**config.mk**
```make
export PLATFORM = asap7
export DESIGN_NAME = program_counter_flat
export DESIGN_NICKNAME = d
export VERILOG_FILES = /design/src/rtl/program_counter_if.sv /design/src/rtl/program_counter.sv /design/src/flat_wrapper.sv
export SDC_FILE = /design/constraint.sdc
export NUM_CORES = 1
export LEC_CHECK = 0
export BUFFER_PORTS_ARGS = -buffer_cell BUFx4_ASAP7_75t_R
export CORE_MARGIN = 1
export CORE_UTILIZATION = 40
export CORNER = WC
export DETAILED_ROUTE_END_ITERATION = 12
export GPL_TIMING_DRIVEN = 0
export PLACE_DENSITY = 0.71
export SLEW_MARGIN = 0
export SYNTH_ARGS = -nofsm -noshare
export SYNTH_HDL_FRONTEND = slang
export SYNTH_SLANG_ARGS = --single-unit
```
**constraint.sdc**
```tcl
# times in ps, capacitances in fF
create_clock -name clk -period 890 [get_ports clk]
set_clock_uncertainty 10 [all_clocks]
set_input_delay 178 -clock clk [delete_from_list [all_inputs] [get_ports clk]]
set_output_delay 178 -clock clk [all_outputs]
set_load 2 [all_outputs]
```
**src/rtl/program_counter_if.sv**
```systemverilog
// Bundles the next-PC control inputs, operand inputs and the registered PC output.
// The datapath drives the master side; the program counter is the slave.
interface program_counter_if;
  logic        Jump;
  logic        Branch;
  logic        Zero;
  logic [25:0] dirJump_address;
  logic [31:0] pcIn;
  logic [31:0] extendedBits;
  logic [31:0] pcOut;

  modport master (
    output Jump, Branch, Zero, dirJump_address, pcIn, extendedBits,
    input  pcOut
  );

  modport slave (
    input  Jump, Branch, Zero, dirJump_address, pcIn, extendedBits,
    output pcOut
  );
endinterface

```
**src/rtl/program_counter.sv**
```systemverilog
// Single-cycle MIPS program counter: picks jump, taken-branch or PC+4 as the next
// address and registers it; pcOut is fed back externally as pcIn.
module program_counter #(
  parameter logic [31:0] RESET_VECTOR = 32'h0000_0000
) (
  input  logic              clk,
  input  logic              rst,
  program_counter_if.slave  bus
);

  logic [31:0] pc_plus4;
  logic [31:0] br_target;
  logic [31:0] jmp_target;
  logic [31:0] pc_d;
  logic [31:0] pc_q;

  assign pc_plus4   = bus.pcIn + 32'd4;
  assign br_target  = pc_plus4 + {bus.extendedBits[29:0], 2'b00};
  // Region nibble comes from pc_plus4 so a jump in the last slot of a region lands in the next one.
  assign jmp_target = {pc_plus4[31:28], bus.dirJump_address, 2'b00};

  // Priority if/else keeps an unknown unused operand from leaking into the chosen path.
  always_comb begin
    pc_d = pc_plus4;
    if (bus.Jump) begin
      pc_d = jmp_target;
    end else if (bus.Branch && bus.Zero) begin
      pc_d = br_target;
    end
  end

  always_ff @(posedge clk) begin
    if (rst) begin
      pc_q <= RESET_VECTOR;
    end else begin
      pc_q <= pc_d;
    end
  end

  assign bus.pcOut = pc_q;

endmodule

```
**src/flat_wrapper.sv**
```systemverilog
// flat-port wrapper written by rule: the top's interface ports become plain ports
module program_counter_flat 
#(
  parameter logic [31:0] RESET_VECTOR = 32'h0000_0000
)
  (clk, rst, bus_Jump, bus_Branch, bus_Zero, bus_dirJump_address, bus_pcIn, bus_extendedBits, bus_pcOut);
  program_counter_if bus_i ();
  input  logic clk;
  input  logic rst;
  input wire logic [$bits(bus_i.Jump)-1:0] bus_Jump;
  input wire logic [$bits(bus_i.Branch)-1:0] bus_Branch;
  input wire logic [$bits(bus_i.Zero)-1:0] bus_Zero;
  input wire logic [$bits(bus_i.dirJump_address)-1:0] bus_dirJump_address;
  input wire logic [$bits(bus_i.pcIn)-1:0] bus_pcIn;
  input wire logic [$bits(bus_i.extendedBits)-1:0] bus_extendedBits;
  output wire logic [$bits(bus_i.pcOut)-1:0] bus_pcOut;
  assign bus_i.Jump = bus_Jump;
  assign bus_i.Branch = bus_Branch;
  assign bus_i.Zero = bus_Zero;
  assign bus_i.dirJump_address = bus_dirJump_address;
  assign bus_i.pcIn = bus_pcIn;
  assign bus_i.extendedBits = bus_extendedBits;
  assign bus_pcOut = bus_i.pcOut;
  program_counter #(.RESET_VECTOR(RESET_VECTOR)) u_core (.clk(clk), .rst(rst), .bus(bus_i));
endmodule
```
**asap7_excerpts/config.mk**
```make
# Excerpt of asap7/config.mk
# A value set with ?= is a default, which the design's own settings replace.
export DONT_USE_CELLS          = *x1p*_ASAP7* *xp*_ASAP7*
export DONT_USE_CELLS          += SDF* ICG*
export MIN_ROUTING_LAYER       ?= M2
export MIN_CLK_ROUTING_LAYER   ?= M4
export MAX_ROUTING_LAYER       ?= M7
```
**asap7_excerpts/tech.lef**
```lef
# Excerpt of asap7/lef/asap7_tech_1x_201209.lef
LAYER M2
  TYPE ROUTING ;
  DIRECTION HORIZONTAL ;
  WIDTH 0.018 ;
  PITCH 0.045 0.036 ;
END M2
LAYER M3
  TYPE ROUTING ;
  DIRECTION VERTICAL ;
  PITCH 0.036 ;
  WIDTH 0.018 ;
END M3
LAYER M4
  TYPE ROUTING ;
  DIRECTION HORIZONTAL ;
  PITCH 0.048 ;
  WIDTH 0.024 ;
END M4
LAYER M5
  TYPE ROUTING ;
  DIRECTION VERTICAL ;
  PITCH 0.048 ;
  WIDTH 0.024 ;
END M5
LAYER M6
  TYPE ROUTING ;
  DIRECTION HORIZONTAL ;
  PITCH 0.064 ;
  WIDTH 0.032 ;
END M6
LAYER M7
  TYPE ROUTING ;
  DIRECTION VERTICAL ;
  PITCH 0.064 ;
  WIDTH 0.032 ;
  TYPE ROUTING ;
  DIRECTION VERTICAL ;
END M7
# Excerpt of asap7/lef/asap7sc7p5t_28_R_1x_220121a.lef
SITE asap7sc7p5t
  CLASS CORE ;
  SIZE 0.054 BY 0.270 ;
END asap7sc7p5t
```
**asap7_excerpts/setRC.tcl**
```tcl
# Excerpt of asap7/setRC.tcl
# Resistance in kohm and capacitance in fF, per um of wire. Final timing uses extracted values instead.
set_layer_rc -layer M2 -resistance 4.62311E-02 -capacitance 1.84542E-01
set_layer_rc -layer M3 -resistance 3.63251E-02 -capacitance 1.53955E-01
set_layer_rc -layer M4 -resistance 2.03083E-02 -capacitance 1.89434E-01
set_layer_rc -layer M5 -resistance 1.93005E-02 -capacitance 1.71593E-01
set_layer_rc -layer M6 -resistance 1.18619E-02 -capacitance 1.76146E-01
set_layer_rc -layer M7 -resistance 1.25311E-02 -capacitance 1.47030E-01
set_wire_rc -signal -resistance 3.23151E-02 -capacitance 1.73323E-01
set_wire_rc -clock -resistance 5.13971E-02 -capacitance 1.44549E-01
```
**asap7_excerpts/cells.lib**
```liberty
/* An excerpt, not the whole library; the values are those that the flow read. Cells: for some kinds
   of gate, the type with the most instances after synthesis (run 1). It also covers part of the
   worst setup path after synthesis (run 1). Some of that path's arcs have their delay table, in
   full. Of an arc's conditions, only those that set its delay on the path are kept. The other
   tables are samples, cut to their first index points. Units and nominal conditions, the same in
   each file, are given once. Other cells, attributes and tables are omitted. */
/* asap7/lib/NLDM/asap7sc7p5t_INVBUF_RVT_SS_nldm_220122.lib.gz */
library (asap7sc7p5t_INVBUF_RVT_SS_nldm_211120) {
  delay_model : table_lookup;
  capacitive_load_unit (1,ff);
  leakage_power_unit : "1pW";
  time_unit : "1ps";
  voltage_unit : "1V";
  input_threshold_pct_fall : 50;
  input_threshold_pct_rise : 50;
  nom_temperature : 100;
  nom_voltage : 0.63;
  output_threshold_pct_fall : 50;
  output_threshold_pct_rise : 50;
  slew_lower_threshold_pct_fall : 10;
  slew_lower_threshold_pct_rise : 10;
  slew_upper_threshold_pct_fall : 90;
  slew_upper_threshold_pct_rise : 90;
  operating_conditions (PVT_0P63V_100C) {
    process : 1;
    temperature : 100;
    voltage : 0.63;
  }
  cell (INVx1_ASAP7_75t_R) {
    area : 0.04374;
    leakage_power () {
      value : 707.158;
    }
    pin (Y) {
      direction : output;
      function : "!A";
    }
    pin (A) {
      direction : input;
      capacitance : 0.578766;
      rise_capacitance : 0.578766;
      fall_capacitance : 0.578112;
    }
  }
}
/* asap7/lib/NLDM/asap7sc7p5t_OA_RVT_SS_nldm_211120.lib.gz */
library (asap7sc7p5t_OA_RVT_SS_nldm_211120) {
  lu_table_template (delay_template_7x7_x1) {
    variable_1 : input_net_transition;
    variable_2 : total_output_net_capacitance;
  }
  cell (OAI22x1_ASAP7_75t_R) {
    area : 0.1458;
    pin (Y) {
      direction : output;
      function : "(!A1 * !A2) + (!B1 * !B2)";
      timing () {
        related_pin : "A2";
        timing_sense : negative_unate;
        timing_type : combinational;
        when : "(!A1 * B1 * !B2)";
        cell_fall (delay_template_7x7_x1) {
          index_1 ("5, 10, 20, 40, 80, 160, 320");
          index_2 ("0.72, 1.44, 2.88, 5.76, 11.52, 23.04, 46.08");
          values ( \
            "12.4847, 15.6693, 22.0538, 34.6814, 59.7924, 109.961, 210.227", \
            "13.9624, 17.2246, 23.6908, 36.2852, 61.4261, 111.591, 211.865", \
            "17.3263, 20.5444, 26.9988, 39.6578, 64.7496, 114.947, 215.134", \
            "22.4476, 26.7413, 34.0583, 46.6751, 71.5961, 121.701, 221.786", \
            "29.4741, 35.3948, 45.0297, 60.4135, 85.6746, 135.587, 235.385", \
            "38.7695, 46.696, 59.9159, 80.8611, 112.646, 163.027, 263.017", \
            "51.0082, 61.7912, 79.3512, 107.803, 151.654, 217.106, 319.271" \
          );
        }
      }
    }
    pin (A1) {
      direction : input;
      capacitance : 0.986373;
      rise_capacitance : 0.978498;
      fall_capacitance : 0.986373;
    }
    pin (A2) {
      direction : input;
      capacitance : 1.12479;
      rise_capacitance : 1.12479;
      fall_capacitance : 1.12278;
    }
    pin (B1) {
      direction : input;
      capacitance : 0.900174;
      rise_capacitance : 0.900174;
      fall_capacitance : 0.897666;
    }
    pin (B2) {
      direction : input;
      capacitance : 1.03847;
      rise_capacitance : 1.03847;
      fall_capacitance : 1.02743;
    }
  }
}
/* asap7/lib/NLDM/asap7sc7p5t_SIMPLE_RVT_SS_nldm_211120.lib.gz */
library (asap7sc7p5t_SIMPLE_RVT_SS_nldm_211120) {
  lu_table_template (delay_template_7x7_x1) {
    variable_1 : input_net_transition;
    variable_2 : total_output_net_capacitance;
  }
  power_lut_template (power_template_7x7_x1) {
    variable_1 : input_transition_time;
    variable_2 : total_output_net_capacitance;
  }
  cell (AND2x2_ASAP7_75t_R) {
    area : 0.08748;
    leakage_power () {
      value : 2258.46;
    }
    pin (Y) {
      direction : output;
      function : "(A * B)";
      internal_power () {
        related_pin : "B";
        rise_power (power_template_7x7_x1) {
          index_1 ("5, 10, 20");
          index_2 ("1.44, 2.88");
          values ( \
            "0.138848, 0.144898", \
            "0.13715, 0.142799", \
            "0.133599, 0.138831" \
          );
        }
      }
    }
    pin (A) {
      direction : input;
      capacitance : 0.447496;
      rise_capacitance : 0.447496;
      fall_capacitance : 0.437154;
    }
    pin (B) {
      direction : input;
      capacitance : 0.490388;
      rise_capacitance : 0.489888;
      fall_capacitance : 0.490388;
    }
  }
  cell (NAND2x1_ASAP7_75t_R) {
    area : 0.08748;
    leakage_power () {
      value : 1019.9;
    }
    pin (Y) {
      direction : output;
      function : "(!A) + (!B)";
      internal_power () {
        related_pin : "B";
        rise_power (power_template_7x7_x1) {
          index_1 ("5, 10, 20");
          index_2 ("0.72, 1.44, 2.88");
          values ( \
            "0.154834, 0.159677, 0.1632", \
            "0.148475, 0.154539, 0.158739", \
            "0.143537, 0.146808, 0.152931" \
          );
        }
      }
    }
    pin (A) {
      direction : input;
      capacitance : 0.924899;
      rise_capacitance : 0.924899;
      fall_capacitance : 0.89242;
    }
    pin (B) {
      direction : input;
      capacitance : 0.924444;
      rise_capacitance : 0.924352;
      fall_capacitance : 0.924444;
    }
  }
  cell (OR4x1_ASAP7_75t_R) {
    area : 0.10206;
    pin (Y) {
      direction : output;
      function : "(A) + (B) + (C) + (D)";
      timing () {
        related_pin : "B";
        timing_sense : positive_unate;
        timing_type : combinational;
        cell_fall (delay_template_7x7_x1) {
          index_1 ("5, 10, 20, 40, 80, 160, 320");
          index_2 ("0.72, 1.44, 2.88, 5.76, 11.52, 23.04, 46.08");
          values ( \
            "53.5933, 59.8954, 70.001, 86.7188, 116.28, 172.637, 284.142", \
            "54.46, 60.7786, 70.8689, 87.5914, 117.189, 173.514, 285.011", \
            "56.2461, 62.5703, 72.6589, 89.3761, 118.943, 175.312, 286.807", \
            "60.2463, 66.5584, 76.6712, 93.4106, 122.963, 179.326, 290.829", \
            "68.0551, 74.5163, 84.7357, 101.497, 131.176, 187.468, 298.966", \
            "79.5323, 86.1476, 96.8014, 114.194, 144.554, 201.183, 312.567", \
            "98.5122, 105.698, 116.668, 134.674, 165.344, 222.549, 334.694" \
          );
        }
      }
    }
    pin (A) {
      direction : input;
      capacitance : 0.553988;
      rise_capacitance : 0.553988;
      fall_capacitance : 0.55117;
    }
    pin (B) {
      direction : input;
      capacitance : 0.50988;
      rise_capacitance : 0.503481;
      fall_capacitance : 0.50988;
    }
    pin (C) {
      direction : input;
      capacitance : 0.505853;
      rise_capacitance : 0.497947;
      fall_capacitance : 0.505853;
    }
    pin (D) {
      direction : input;
      capacitance : 0.524946;
      rise_capacitance : 0.515291;
      fall_capacitance : 0.524946;
    }
  }
}
```
Word level (Yosys, flattened, before mapping)
Index checks and enable logic that the tools add are counted. W data, S select, Z words.

Input port bits: 95. Word-level logic and storage cells: 8. Output and inout bits: 32. Bits in registers: 32.

Mux-type cells: 2. Reductions and logical operators: 2. $add $sub $neg: 2.

Operator list (number): $mux W32 (2); $add A32 B3 Y32 const B (1); $add A32 B32 Y32 (1); $reduce_or A2 Y1 (1); $logic_and A1 B1 Y1 (1).

Longest topological paths before layout
Gate-level depths: netlist (run 1).

Depth after elaboration: 4. Gate-level depth with buffers: 15. Gate-level depth less buffers: 14.

Worst setup path after synthesis (run 1)
OpenSTA, ideal clock, no wires.

Kind: input port to flip-flop. From: input bus_pcIn[2]. To: register u_core.pc_q[21], in the netlist u_core.bus.pcOut[21]. Stages on the path: 14. Library setup time: 29.4 ps. Arrival: 855.5 ps. Setup slack: -5.0 ps. Buffers on the path: 1. Required time: 850.6 ps. Path through: BUFx3 > XNOR2x2 > FAx1 > FAx1 > INVx1 > MAJx2 > OAI22x1 > OR4x1 > OA211x2 > OA22x2 > OAI21x1 > XNOR2x1 > AND4x1 > AO221x2.

Cells in the longest elaborated chain, start to end: 4.

Ends and longest elaborated chain: start: declaration (line flat_wrapper.sv:14) `input wire logic [$bits(bus_i.pcIn)-1:0] bus_pcIn;`; $add A32 B3 Y32 * (line program_counter.sv:17) `assign pc_plus4 = bus.pcIn + 32'd4;`; $add A32 B32 Y32 (line program_counter.sv:18) `assign br_target = pc_plus4 + {bus.extendedBits[29:0], 2'b00};`; $mux W32 * (line program_counter.sv:27) `end else if (bus.Branch && bus.Zero) begin`; $mux W32 * (line program_counter.sv:25) `if (bus.Jump) begin`; end signal: assignment (line program_counter.sv:36) `pc_q <= pc_d;`; end: declaration (line program_counter.sv:15) `logic [31:0] pc_q;`.

Mark *: on every way between the ends. The rest lies on a longest branch, timed or not. A chain may end at the register's enable or synchronous reset.

Worst setup path in the final report (run 1)
Ends and elaborated chain as after synthesis.

Use of the excerpt's cells after synthesis (run 1)
Cells by type: INVx1 (number 79, area of all instances 3.455 µm²); AND2x2 (number 57, area of all instances 4.986 µm²); NAND2x1 (number 55, area of all instances 4.811 µm²); OR4x1 (number 13, area of all instances 1.327 µm²); OAI22x1 (number 3, area of all instances 0.437 µm²); types not in the excerpt (41) (number 535, area of all instances 69.722 µm²); all cells (number 742, area of all instances 84.739 µm²).

Worst setup path after synthesis (run 1), arc by arc
OpenSTA, ideal clock, no wires.

Kind: input port to flip-flop. Arrival at the input port: 178.0 ps.

Arc by arc: BUFx3 (arc A -> Y, transitions rise -> rise, slew at the input 0.0 ps, fanout 10, load capacitance 6.41 fF, cell delay 31.7 ps); XNOR2x2 (arc A -> Y, transitions rise -> fall, slew at the input 36.4 ps, fanout 2, load capacitance 2.28 fF, cell delay 64.2 ps); FAx1 (arc B -> CON, transitions fall -> rise, slew at the input 23.2 ps, fanout 4, load capacitance 3.21 fF, cell delay 68.9 ps); FAx1 (arc B -> CON, transitions rise -> fall, slew at the input 120.9 ps, fanout 2, load capacitance 1.35 fF, cell delay 60.9 ps); INVx1 (arc A -> Y, transitions fall -> rise, slew at the input 66.4 ps, fanout 4, load capacitance 2.42 fF, cell delay 41.4 ps); MAJx2 (arc B -> Y, transitions rise -> rise, slew at the input 50.8 ps, fanout 1, load capacitance 1.12 fF, cell delay 48.2 ps); OAI22x1 (arc A2 -> Y, transitions rise -> fall, slew at the input 18.3 ps, fanout 2, load capacitance 1.46 fF, cell delay 20.1 ps); OR4x1 (arc B -> Y, transitions fall -> fall, slew at the input 31.8 ps, fanout 3, load capacitance 2.29 fF, cell delay 70.9 ps); OA211x2 (arc A1 -> Y, transitions fall -> fall, slew at the input 38.3 ps, fanout 3, load capacitance 1.79 fF, cell delay 58.0 ps); OA22x2 (arc B2 -> Y, transitions fall -> fall, slew at the input 26.3 ps, fanout 2, load capacitance 1.79 fF, cell delay 47.2 ps); OAI21x1 (arc A1 -> Y, transitions fall -> rise, slew at the input 20.6 ps, fanout 5, load capacitance 4.20 fF, cell delay 42.1 ps); XNOR2x1 (arc B -> Y, transitions rise -> rise, slew at the input 70.5 ps, fanout 2, load capacitance 1.45 fF, cell delay 45.8 ps); AND4x1 (arc D -> Y, transitions rise -> rise, slew at the input 38.7 ps, fanout 1, load capacitance 0.44 fF, cell delay 47.1 ps); AO221x2 (arc C -> Y, transitions rise -> rise, slew at the input 20.0 ps, fanout 1, load capacitance 0.52 fF, cell delay 31.0 ps).

Arrival: 855.5 ps. Required time: 850.6 ps. Setup slack: -5.0 ps.

==> metrics.txt, run 1 <==
# TYPE chip_impl_metric gauge
chip_impl_info{name="status",value="complete, no violations"} 1
chip_impl_metric{name="cap_violations",unit=""} 0
chip_impl_metric{name="ys_seq_area_frac",unit=""} 0.1101
chip_impl_metric{name="grt_use_m4",unit=""} 0.01351
chip_impl_info{name="clk_root_buffer_cell",value="BUFx4"} 1
chip_impl_metric{name="grt_util_m3",unit=""} 0.1632
chip_impl_metric{name="place_congestion",unit=""} 0.5692
chip_impl_metric{name="critical_path_buf_inv_count",unit=""} 3
chip_impl_info{name="cpMaxStageDelayCell",value="OR4x1"} 1
chip_impl_metric{name="die_w",unit="microns"} 16.55
chip_impl_metric{name="vias",unit=""} 7196
chip_impl_metric{name="synth.lib_cells_used.distinct",unit=""} 46
chip_impl_metric{name="largest_reg_flops",unit=""} 32
chip_impl_metric{name="drt_drc_violations_left",unit=""} 0
chip_impl_metric{name="critical-path-max-stage-delay",unit="ps"} 73
chip_impl_metric{name="gr-usage-m2",unit=""} 0.2256
chip_impl_metric{name="hpwl",unit="mm"} 1.809
chip_impl_metric{name="flow.area_growth_from_synthesis",unit="%"} 18.00
chip_impl_metric{name="post_route_cells_drive_above_1_share",unit=""} 0.4611
chip_impl_metric{name="drt_first_iter_violations",unit=""} 178
chip_impl_info{name="unrepaired_setup_endpoints_after_global_routing",value="false"} 1
chip_impl_info{name="critical_path_class",value="primary input to flip-flop"} 1
chip_impl_metric{name="crit_required",unit="ps"} 937
chip_impl_metric{name="accumulated_negative_setup_slack",unit="ps"} 0
chip_impl_metric{name="core",unit="sq um"} 207.9
chip_impl_metric{name="yosysWarningCount",unit=""} 1
chip_impl_metric{name="die_height",unit="microns"} 16.55
chip_impl_metric{name="syn_area_per_cell",unit="sq um"} 0.1142
chip_impl_metric{name="antenna_violating_nets_post_route",unit=""} 0
chip_impl_metric{name="ys_ff_latch",unit=""} 32
chip_impl_metric{name="pwr_density_cell",unit="nW/um^2"} 1455
chip_impl_metric{name="finalCritPeriodShare",unit=""} 0.9570
chip_impl_metric{name="design.portCount",unit=""} 127
chip_impl_metric{name="synthesized_area_fraction_occupied_by_xor_and_xnor_cells",unit=""} 0.1354
chip_impl_metric{name="post-route-util",unit=""} 0.4810
chip_impl_metric{name="synth_compound_gate_area_share",unit=""} 0.2756
chip_impl_metric{name="slew_headroom",unit=""} 0.6384
chip_impl_metric{name="power",unit="mW"} 0.1455
chip_impl_metric{name="port_buffers",unit=""} 110
chip_impl_metric{name="routed_wl_per_cell",unit="microns"} 2.177
chip_impl_info{name="cp_common_cell",value="FAx1"} 1
chip_impl_metric{name="synth_fa_ha_area_frac",unit=""} 0.02805
chip_impl_metric{name="grt_start_max_net_pins",unit=""} 11
chip_impl_metric{name="clock_tree.htree_level_count",unit=""} 2
chip_impl_metric{name="routed_wirelength",unit="mm"} 2.105
chip_impl_info{name="hold_start",value="bus_pcIn[0]"} 1
chip_impl_info{name="critical_path.endpoint",value="u_core.bus.pcOut[21]"} 1
chip_impl_metric{name="starting_density_of_the_core",unit=""} 0.4077
chip_impl_metric{name="synthesis.nets",unit=""} 839
chip_impl_metric{name="area_of_the_multi_input_gates",unit="sq um"} 67.80
chip_impl_metric{name="synth_cells",unit=""} 742
chip_impl_metric{name="drt_first_pass_iters",unit=""} 4
chip_impl_metric{name="num_rows",unit=""} 53
chip_impl_metric{name="synthArstFlopShare",unit=""} 0
chip_impl_info{name="ys_top_cells_by_area",value="DFFHQNx1, XNOR2x2, AND2x2"} 1
chip_impl_metric{name="vias_in_the_first_global_route",unit=""} 6460
chip_impl_metric{name="critical_path_depth",unit=""} 15
chip_impl_info{name="critical_path.top_delay_family",value="compound AO/OA/AOI/OAI gates"} 1
chip_impl_metric{name="clock_tree.buffer_depth",unit=""} 2
chip_impl_metric{name="antenna_diode_count",unit=""} 0
chip_impl_metric{name="final.fill_count",unit=""} 1152
chip_impl_metric{name="pins_over_slew_limit",unit=""} 0
chip_impl_metric{name="cts_num_sinks",unit=""} 32
chip_impl_info{name="yosysTopAreaCell",value="DFFHQNx1"} 1
chip_impl_info{name="min_path_type",value="primary input to flip-flop"} 1
chip_impl_metric{name="die_area",unit="sq um"} 274.0
chip_impl_info{name="critPathLaunchType",value="primary input"} 1
chip_impl_info{name="cp-end-kind",value="flip-flop"} 1
chip_impl_metric{name="yosys.area_share.simple",unit=""} 0.3610
chip_impl_metric{name="cts_hold_buf",unit=""} 0
chip_impl_metric{name="final_nets",unit=""} 957
chip_impl_metric{name="grt.overflow.total",unit=""} 0
chip_impl_metric{name="worstHoldPathCells",unit=""} 2
chip_impl_metric{name="power_leakage",unit="nW"} 1126
chip_impl_metric{name="vias_per_cell",unit=""} 7.442
chip_impl_metric{name="yosysTopAreaCellShare",unit=""} 0.1101
chip_impl_metric{name="crit_arrival",unit="ps"} 899
chip_impl_metric{name="gr-usage-all-layers",unit=""} 0.08894
chip_impl_metric{name="setup-violations-final",unit=""} 0
chip_impl_info{name="largest_family_of_logic_cells_by_synthesized_area",value="simple AND/OR/NAND/NOR gates"} 1
chip_impl_metric{name="post_cts.repair.setup_buffers",unit=""} 0
chip_impl_metric{name="ir_drop",unit="mV"} 0.6854
chip_impl_metric{name="cts_resized",unit=""} 0
chip_impl_metric{name="netlist_area_before_placement",unit="sq um"} 84.74
chip_impl_info{name="worstSetupStartpoint",value="bus_pcIn[2]"} 1
chip_impl_metric{name="numCtsBuffers",unit=""} 5
chip_impl_metric{name="max_freq",unit="MHz"} 1174
chip_impl_metric{name="grt_first_pass_wirelength",unit="mm"} 3.237
chip_impl_metric{name="min_period",unit="ps"} 851.7
chip_impl_metric{name="ff_latch_area",unit="sq um"} 9.331
chip_impl_metric{name="clk_pin_slew",unit="ps"} 30
chip_impl_metric{name="worstMarginPinSlew",unit="ps"} 115.7
chip_impl_metric{name="timing.final.hold_violations",unit=""} 0
chip_impl_info{name="tritoncts",value="built"} 1
chip_impl_info{name="crit_chain",value="BUFx4, BUFx3, XNOR2x2, FAx1, FAx1, INVx1, MAJx2, OAI22x1, OR4x1, OA211x2, OA22x2, OAI21x1, XNOR2x1, AND4x1, AO221x2"} 1
chip_impl_info{name="globalRoute.busiestLayer",value="M2"} 1
chip_impl_metric{name="critical_path_peak_fanout",unit=""} 10
chip_impl_info{name="synthFlopType",value="DFFHQNx1"} 1
cell usage in the layout (no fill, tap or decap), types with 5 or more instances in the layout:
master / count
BUFx6f: 8
AO31x2: 6
OA211x2: 25
OA21x2: 24
BUFx4: 115
AO21x1: 41
NAND3x1: 14
DFFHQNx1: 32
NAND2x1: 55
AO32x1: 8
BUFx3: 7
AND2x2: 57
XNOR2x2: 51
OR2x2: 19
OR4x1: 13
OR5x1: 10
AO221x1: 12
AO211x2: 5
INVx1: 79
AOI211x1: 12
AND5x1: 9
OAI21x1: 16
AND3x1: 36
AOI21x1: 17
MAJx2: 15
NOR2x1: 21
OR3x1: 23
BUFx2: 33
XOR2x2: 14
AND4x1: 45
per-stage QoR:
| stage | setup slack [ps] | instances | area (sq um) | hold WS (ps) |
|---|---|---|---|---|
| CTS | 12.43 | 966 | 99.92 | 128.6 |
| global route | 19.83 | 967 | 99.99 | 125.7 |
| finish | 38.28 | 967 | 99.99 | 130.4 |
| global placement | -71.34 | 958 | 99.06 | 217.2 |
| detailed placement | -74.72 | 958 | 99.06 | 217.4 |
| floorplan | 11.38 | 742 | 84.74 | 178.1 |
cells by family (layout without fill, tap and decap cells):
logic type,after synthesis,in the layout
AND/OR/NAND/NOR,311,311
AO/OA/AOI/OAI,185,185
buffers and inverters,126,245
XOR/XNOR,71,71
flip-flops,32,32
adder cells (fa/ha/maj),17,17
power by group:
group          switching [mW]  internal, mW
clock network          0.0112        0.0128
registers            0.000698        0.0364
logic                  0.0389        0.0442
metal layers:
metal / vias up / wire length, microns / share of wire
M1: 2901 / - / -
M2: 3758 / 873 / 0.41
M3: 465 / 925 / 0.44
M4: 72 / 204 / 0.097
M5: 0 / 101 / 0.048
M6: 0 / 0 / 0
M7: - / 0 / 0
worst min path at each step:
stage | end | slack (ps)
finish | u_core.bus.pcOut[0] | 130
global route | u_core.bus.pcOut[0] | 126
CTS | u_core.bus.pcOut[0] | 129
detailed placement | u_core.bus.pcOut[0] | 217
global placement | u_core.bus.pcOut[0] | 217
floorplan | u_core.bus.pcOut[25] | 178
Yosys cell counts (14+ instances only):
master    count
AOI21x1      17
BUFx2        31
OR3x1        23
DFFHQNx1     32
INVx1        79
MAJx2        15
OA211x2      25
OR2x2        19
NAND3x1      14
OAI21x1      16
NAND2x1      55
AND4x1       45
AND2x2       57
NOR2x1       21
AO21x1       41
AND3x1       36
XOR2x2       14
XNOR2x2      51
OA21x2       24
cell type report:
| class | count | area share |
|---|---|---|
| Multi-Input combinational cell | 584 | 0.6780 |
| Timing Repair Buffer | 111 | 0.1130 |
| Sequential cell | 32 | 0.09332 |
| Buffer | 47 | 0.04156 |
| Inverter | 79 | 0.03456 |
| Tap cell | 106 | 0.03091 |
| Clock buffer | 7 | 0.007874 |
| Clock inverter | 1 | 0.0007291 |
Note: power is estimated with default switching activity, not from simulation.
==> run 2, diff against run 1 <==
- PLACE_DENSITY: 0.71 -> default
- PLACE_DENSITY_LB_ADDON: default -> 0.1
==> run 2 against run 1 <==
Net effect:
- total power increased by 7.3%
- largest power group unchanged
- non-clock buffer count did not move
- highest routed layer is now M6
- utilization up 0.18 points
==> metrics.txt, run 2 (synthesized netlist as in run 1, its figures left out) <==
# TYPE chip_impl_metric gauge
chip_impl_info{name="hold_start",value="bus_dirJump_address[11]"} 1
chip_impl_metric{name="num_rows",unit=""} 53
chip_impl_metric{name="routed_wl_per_cell",unit="microns"} 2.433
chip_impl_metric{name="cts_resized",unit=""} 0
chip_impl_metric{name="core",unit="sq um"} 207.9
chip_impl_metric{name="crit_required",unit="ps"} 941
chip_impl_metric{name="critical_path_peak_fanout",unit=""} 10
chip_impl_metric{name="timing.final.hold_violations",unit=""} 0
chip_impl_metric{name="grt.overflow.total",unit=""} 0
chip_impl_info{name="critPathLaunchType",value="primary input"} 1
chip_impl_info{name="crit_chain",value="BUFx4, BUFx3, XNOR2x2, FAx1, FAx1, INVx1, MAJx2, OAI22x1, OR4x1, OA211x2, OA22x2, OAI21x1, XNOR2x1, AND4x1, AO221x2"} 1
chip_impl_info{name="min_path_type",value="primary input to flip-flop"} 1
chip_impl_info{name="cp_common_cell",value="FAx1"} 1
chip_impl_metric{name="largest_reg_flops",unit=""} 32
chip_impl_metric{name="vias_per_cell",unit=""} 7.761
chip_impl_info{name="worstSetupStartpoint",value="bus_pcIn[2]"} 1
chip_impl_metric{name="post-route-util",unit=""} 0.4828
chip_impl_metric{name="die_height",unit="microns"} 16.55
chip_impl_metric{name="grt_start_max_net_pins",unit=""} 12
chip_impl_metric{name="clock_tree.buffer_depth",unit=""} 2
chip_impl_metric{name="final_nets",unit=""} 957
chip_impl_metric{name="final.fill_count",unit=""} 1159
chip_impl_metric{name="power_leakage",unit="nW"} 1135
chip_impl_metric{name="cts_hold_buf",unit=""} 0
chip_impl_metric{name="setup-violations-final",unit=""} 0
chip_impl_metric{name="starting_density_of_the_core",unit=""} 0.4077
chip_impl_info{name="critical_path_class",value="primary input to flip-flop"} 1
chip_impl_info{name="cpMaxStageDelayCell",value="OR4x1"} 1
chip_impl_metric{name="max_freq",unit="MHz"} 1162
chip_impl_metric{name="gr-usage-all-layers",unit=""} 0.09934
chip_impl_metric{name="whs",unit="ps"} 127.3
chip_impl_metric{name="clock_tree.htree_level_count",unit=""} 2
chip_impl_info{name="cp-end-kind",value="flip-flop"} 1
chip_impl_metric{name="vias_in_the_first_global_route",unit=""} 6793
chip_impl_metric{name="design.portCount",unit=""} 127
chip_impl_info{name="status",value="complete, no violations"} 1
chip_impl_metric{name="finalCritPeriodShare",unit=""} 0.9668
chip_impl_metric{name="critical-path-max-stage-delay",unit="ps"} 76
chip_impl_info{name="critical_path.top_delay_family",value="compound AO/OA/AOI/OAI gates"} 1
chip_impl_info{name="tritoncts",value="built"} 1
chip_impl_info{name="final_common_cell",value="BUFx4"} 1
chip_impl_metric{name="accumulated_negative_setup_slack",unit="ps"} 0
chip_impl_info{name="leading_cell_types_in_the_layout_fill_and_taps_excluded",value="BUFx4, INVx1, AND2x2"} 1
chip_impl_metric{name="pins_over_slew_limit",unit=""} 0
chip_impl_metric{name="cap_violations",unit=""} 0
chip_impl_metric{name="min_period",unit="ps"} 860.5
chip_impl_metric{name="port_buffers",unit=""} 110
chip_impl_info{name="whs_endpoint",value="u_core.bus.pcOut[13]"} 1
chip_impl_metric{name="die_w",unit="microns"} 16.55
chip_impl_metric{name="die_area",unit="sq um"} 274.0
chip_impl_metric{name="drt_drc_violations_left",unit=""} 0
chip_impl_metric{name="flow.area_growth_from_synthesis",unit="%"} 18.43
chip_impl_metric{name="instances_no_fill",unit=""} 967
chip_impl_info{name="clk_root_buffer_cell",value="BUFx4"} 1
chip_impl_metric{name="numCtsBuffers",unit=""} 5
chip_impl_metric{name="crit_arrival",unit="ps"} 912
chip_impl_metric{name="post_route_cells_drive_above_1_share",unit=""} 0.4611
chip_impl_metric{name="power",unit="mW"} 0.1561
chip_impl_metric{name="cts_num_sinks",unit=""} 32
chip_impl_metric{name="antenna_violating_nets_post_route",unit=""} 0
chip_impl_metric{name="ir_drop",unit="mV"} 0.6420
chip_impl_metric{name="critical_path_buf_inv_count",unit=""} 3
chip_impl_metric{name="place_congestion",unit=""} 0.5846
chip_impl_info{name="unrepaired_setup_endpoints_after_global_routing",value="false"} 1
chip_impl_metric{name="pwr_density_cell",unit="nW/um^2"} 1556
chip_impl_metric{name="antenna_diode_count",unit=""} 0
chip_impl_metric{name="grt_first_pass_wirelength",unit="mm"} 3.574
chip_impl_metric{name="worstHoldPathCells",unit=""} 2
chip_impl_metric{name="slew_headroom",unit=""} 0.6605
chip_impl_metric{name="routed_wirelength",unit="mm"} 2.353
chip_impl_metric{name="hpwl",unit="mm"} 1.994
chip_impl_metric{name="vias",unit=""} 7505
chip_impl_metric{name="drt_first_pass_iters",unit=""} 5
chip_impl_metric{name="drt_first_iter_violations",unit=""} 133
chip_impl_metric{name="worstMarginPinSlew",unit="ps"} 108.7
chip_impl_metric{name="clk_pin_slew",unit="ps"} 35
chip_impl_metric{name="place.detailed.instances",unit=""} 958
## run 2: changes by cell type in the layout (fill, tap and decap cells not counted)
cell	previous run	this run
BUFx24	0	1
BUFx2	33	32
## run 2: layout make-up
class,instances,area [sq um],area share
multi-input combinational,584,67.80,0.6756
timing repair buffer,111,11.30,0.1126
sequential,32,9.331,0.09298
buffer,47,4.155,0.04141
inverter,79,3.455,0.03443
tap,106,3.091,0.03080
clock buffer,7,1.152,0.01148
clock inverter,1,0.07290,0.0007264
## run 2: repair_timing
item / CTS / global route
endpoints found under the hold margin: 0 / 0
setup endpoints to repair: 0 / 3
setup buffers: 0 / 1
## run 2: per-stage QoR
stage               instance area [sq um]  worst slack (ps)
floorplan                           84.74             11.38
CTS                                 100.3            0.1807
global route                        100.4             7.737
finish                              100.4             29.52
detailed placement                  99.06            -90.58
global placement                    99.06            -89.62
## run 2: layer usage
metal	routed length [microns]	GRT usage	vias up
M1	-	-	2898
M2	1027	0.2555	4074
M3	1056	0.1886	462
M4	202	0.01829	67
M5	64	0.01937	4
M6	1	0	0
M7	0	0	-
## run 2: how the worst max path moves through the flow
stage / endpoint / slack [ps] / cells after the start
floorplan: u_core.bus.pcOut[21] / 11 / 14
global placement: u_core.bus.pcOut[21] / -90 / 15
detailed placement: u_core.bus.pcOut[21] / -91 / 15
CTS: u_core.bus.pcOut[21] / 0.2 / 15
global route: u_core.bus.pcOut[21] / 8 / 15
finish: u_core.bus.pcOut[21] / 30 / 15
## run 2: power breakdown
group	switching, mW	leakage (nW)	total, mW	internal, mW
Combinational	0.0400	1020	0.0853	0.0443
Clock	0.0128	23.5	0.0336	0.0208
Sequential	0.000713	92.2	0.0372	0.0364
Total	0.0536	1130	0.156	0.101
==> run 3, diff against run 2 <==
- CORE_ASPECT_RATIO: default -> 1.2
==> run 3 against run 2 <==
Net effect:
- die area hardly changed
- combinational power hardly changed
- worst hold slack better by 1.4 ps
- sequential share of layout area hardly changed
- non-clock buffer count stayed put
==> metrics.txt, run 3 (synthesized netlist as in run 1, its figures left out) <==
# TYPE chip_impl_metric gauge
chip_impl_info{name="critical_path_class",value="primary input to flip-flop"} 1
chip_impl_metric{name="largest_reg_flops",unit=""} 32
chip_impl_metric{name="antenna_diode_count",unit=""} 0
chip_impl_metric{name="place_congestion",unit=""} 0.5864
chip_impl_metric{name="stdcell_area",unit="sq um"} 100.6
chip_impl_metric{name="ir_drop",unit="mV"} 0.9583
chip_impl_metric{name="accumulated_negative_setup_slack",unit="ps"} 0
chip_impl_metric{name="die_area",unit="sq um"} 274.3
chip_impl_metric{name="vias_in_the_first_global_route",unit=""} 6995
chip_impl_metric{name="cts_num_sinks",unit=""} 32
chip_impl_metric{name="design.portCount",unit=""} 127
chip_impl_metric{name="routed_wirelength",unit="mm"} 2.368
chip_impl_metric{name="clock_tree.htree_level_count",unit=""} 2
chip_impl_metric{name="antenna_violating_nets_post_route",unit=""} 0
chip_impl_metric{name="cap_violations",unit=""} 0
chip_impl_metric{name="critical_path_peak_fanout",unit=""} 10
chip_impl_metric{name="die_w",unit="microns"} 15.29
chip_impl_metric{name="drt_drc_violations_left",unit=""} 0
chip_impl_metric{name="gr-usage-all-layers",unit=""} 0.1024
chip_impl_metric{name="starting_density_of_the_core",unit=""} 0.4090
chip_impl_metric{name="numCtsBuffers",unit=""} 5
chip_impl_metric{name="power_leakage",unit="nW"} 1135
chip_impl_metric{name="dr_wl_m3",unit="mm"} 1.238
chip_impl_metric{name="clock_tree.buffer_depth",unit=""} 2
chip_impl_info{name="min_path_type",value="primary input to flip-flop"} 1
chip_impl_metric{name="slew_headroom",unit=""} 0.6726
chip_impl_info{name="tritoncts",value="built"} 1
chip_impl_metric{name="grt_first_pass_wirelength",unit="mm"} 3.576
chip_impl_metric{name="postLayoutSetupSlackWorst",unit="ps"} 24.59
chip_impl_metric{name="pins_over_slew_limit",unit=""} 0
chip_impl_metric{name="final_nets",unit=""} 957
chip_impl_metric{name="crit_required",unit="ps"} 941
chip_impl_metric{name="routed_wl_per_cell",unit="microns"} 2.424
chip_impl_metric{name="vias_per_cell",unit=""} 7.613
chip_impl_metric{name="drt_first_iter_violations",unit=""} 165
chip_impl_metric{name="post-route-util",unit=""} 0.4858
chip_impl_metric{name="die_height",unit="microns"} 17.94
chip_impl_metric{name="finalCritPeriodShare",unit=""} 0.9724
chip_impl_metric{name="instances_no_fill",unit=""} 977
chip_impl_metric{name="drt_first_pass_iters",unit=""} 6
chip_impl_metric{name="power",unit="mW"} 0.1563
chip_impl_metric{name="setup-violations-final",unit=""} 0
chip_impl_metric{name="max_freq",unit="MHz"} 1156
chip_impl_metric{name="num_rows",unit=""} 58
chip_impl_metric{name="port_buffers",unit=""} 110
chip_impl_metric{name="vias",unit=""} 7438
chip_impl_metric{name="post_route_cells_drive_above_1_share",unit=""} 0.4611
chip_impl_metric{name="hpwl",unit="mm"} 2.023
chip_impl_metric{name="flow.area_growth_from_synthesis",unit="%"} 18.77
chip_impl_metric{name="drt-m2-wl",unit="microns"} 888
chip_impl_metric{name="m4RoutedLength",unit="microns"} 155
chip_impl_metric{name="timing.final.hold_violations",unit=""} 0
chip_impl_info{name="leading_cell_types_in_the_layout_fill_and_taps_excluded",value="BUFx4, INVx1, AND2x2"} 1
chip_impl_metric{name="pwr_density_cell",unit="nW/um^2"} 1553
chip_impl_info{name="clk_root_buffer_cell",value="BUFx4"} 1
chip_impl_info{name="unrepaired_setup_endpoints_after_global_routing",value="false"} 1
chip_impl_info{name="topRoutingLayerUsed",value="M5"} 1
chip_impl_metric{name="min_period",unit="ps"} 865.4
chip_impl_metric{name="grt_start_max_net_pins",unit=""} 12
chip_impl_metric{name="crit_arrival",unit="ps"} 917
chip_impl_metric{name="dpl-instance-area",unit="sq um"} 99.35
chip_impl_metric{name="core",unit="sq um"} 207.2
chip_impl_metric{name="worstMarginPinSlew",unit="ps"} 104.8
chip_impl_metric{name="whs",unit="ps"} 128.6
chip_impl_metric{name="clk_pin_slew",unit="ps"} 36
chip_impl_metric{name="place.detailed.instances",unit=""} 968
chip_impl_info{name="status",value="complete, no violations"} 1
chip_impl_info{name="cp-end-kind",value="flip-flop"} 1
chip_impl_metric{name="preCtsSetupSlack",unit="ps"} -82.31
chip_impl_info{name="final_common_cell",value="BUFx4"} 1
chip_impl_metric{name="grt.overflow.total",unit=""} 0
chip_impl_info{name="critPathLaunchType",value="primary input"} 1
chip_impl_metric{name="cts_resized",unit=""} 0
[run 3: critical path, stage by stage]
cell	delay (ps)
BUFx4	29
BUFx3	42
XNOR2x2	67
FAx1	57
FAx1	51
INVx1	44
MAJx2	50
OAI22x1	21
OR4x1	75
OA211x2	62
OA22x2	52
OAI21x1	52
XNOR2x1	50
AND4x1	50
AO221x2	32
[run 3: final cells by class]
cell class,instances,area [sq um]
fill,1152,106.5
buffer,47,4.155
sequential,32,9.331
inverter,79,3.455
multi-input combinational,584,67.80
timing repair buffer,111,11.30
clock buffer,7,1.152
clock inverter,1,0.07290
tap,116,3.383
[run 3: report_power, final]
group	internal [mW]	switching, mW	leakage (nW)
clock network	0.0208	0.0129	23.5
registers	0.0364	0.000747	92.2
logic	0.0443	0.0401	1020
[run 3: metal layers]
layer	GRT usage	vias to the layer above
M1	-	2901
M2	0.2214	4060
M3	0.2285	396
M4	0.01548	81
M5	0.02665	0
M6	0	0
M7	0	-
[run 3: repair_timing]
action,4_1_cts,5_1_grt
hold buffers,0,0
setup buffers,0,1
endpoints found under the setup margin,0,1
[run 3: final timing paths]
kind,slack (ps),depth (start not counted),end,start
hold / removal,129,2,u_core.bus.pcOut[18],bus_dirJump_address[16]
setup / recovery,25,15,u_core.bus.pcOut[21],bus_pcIn[2]
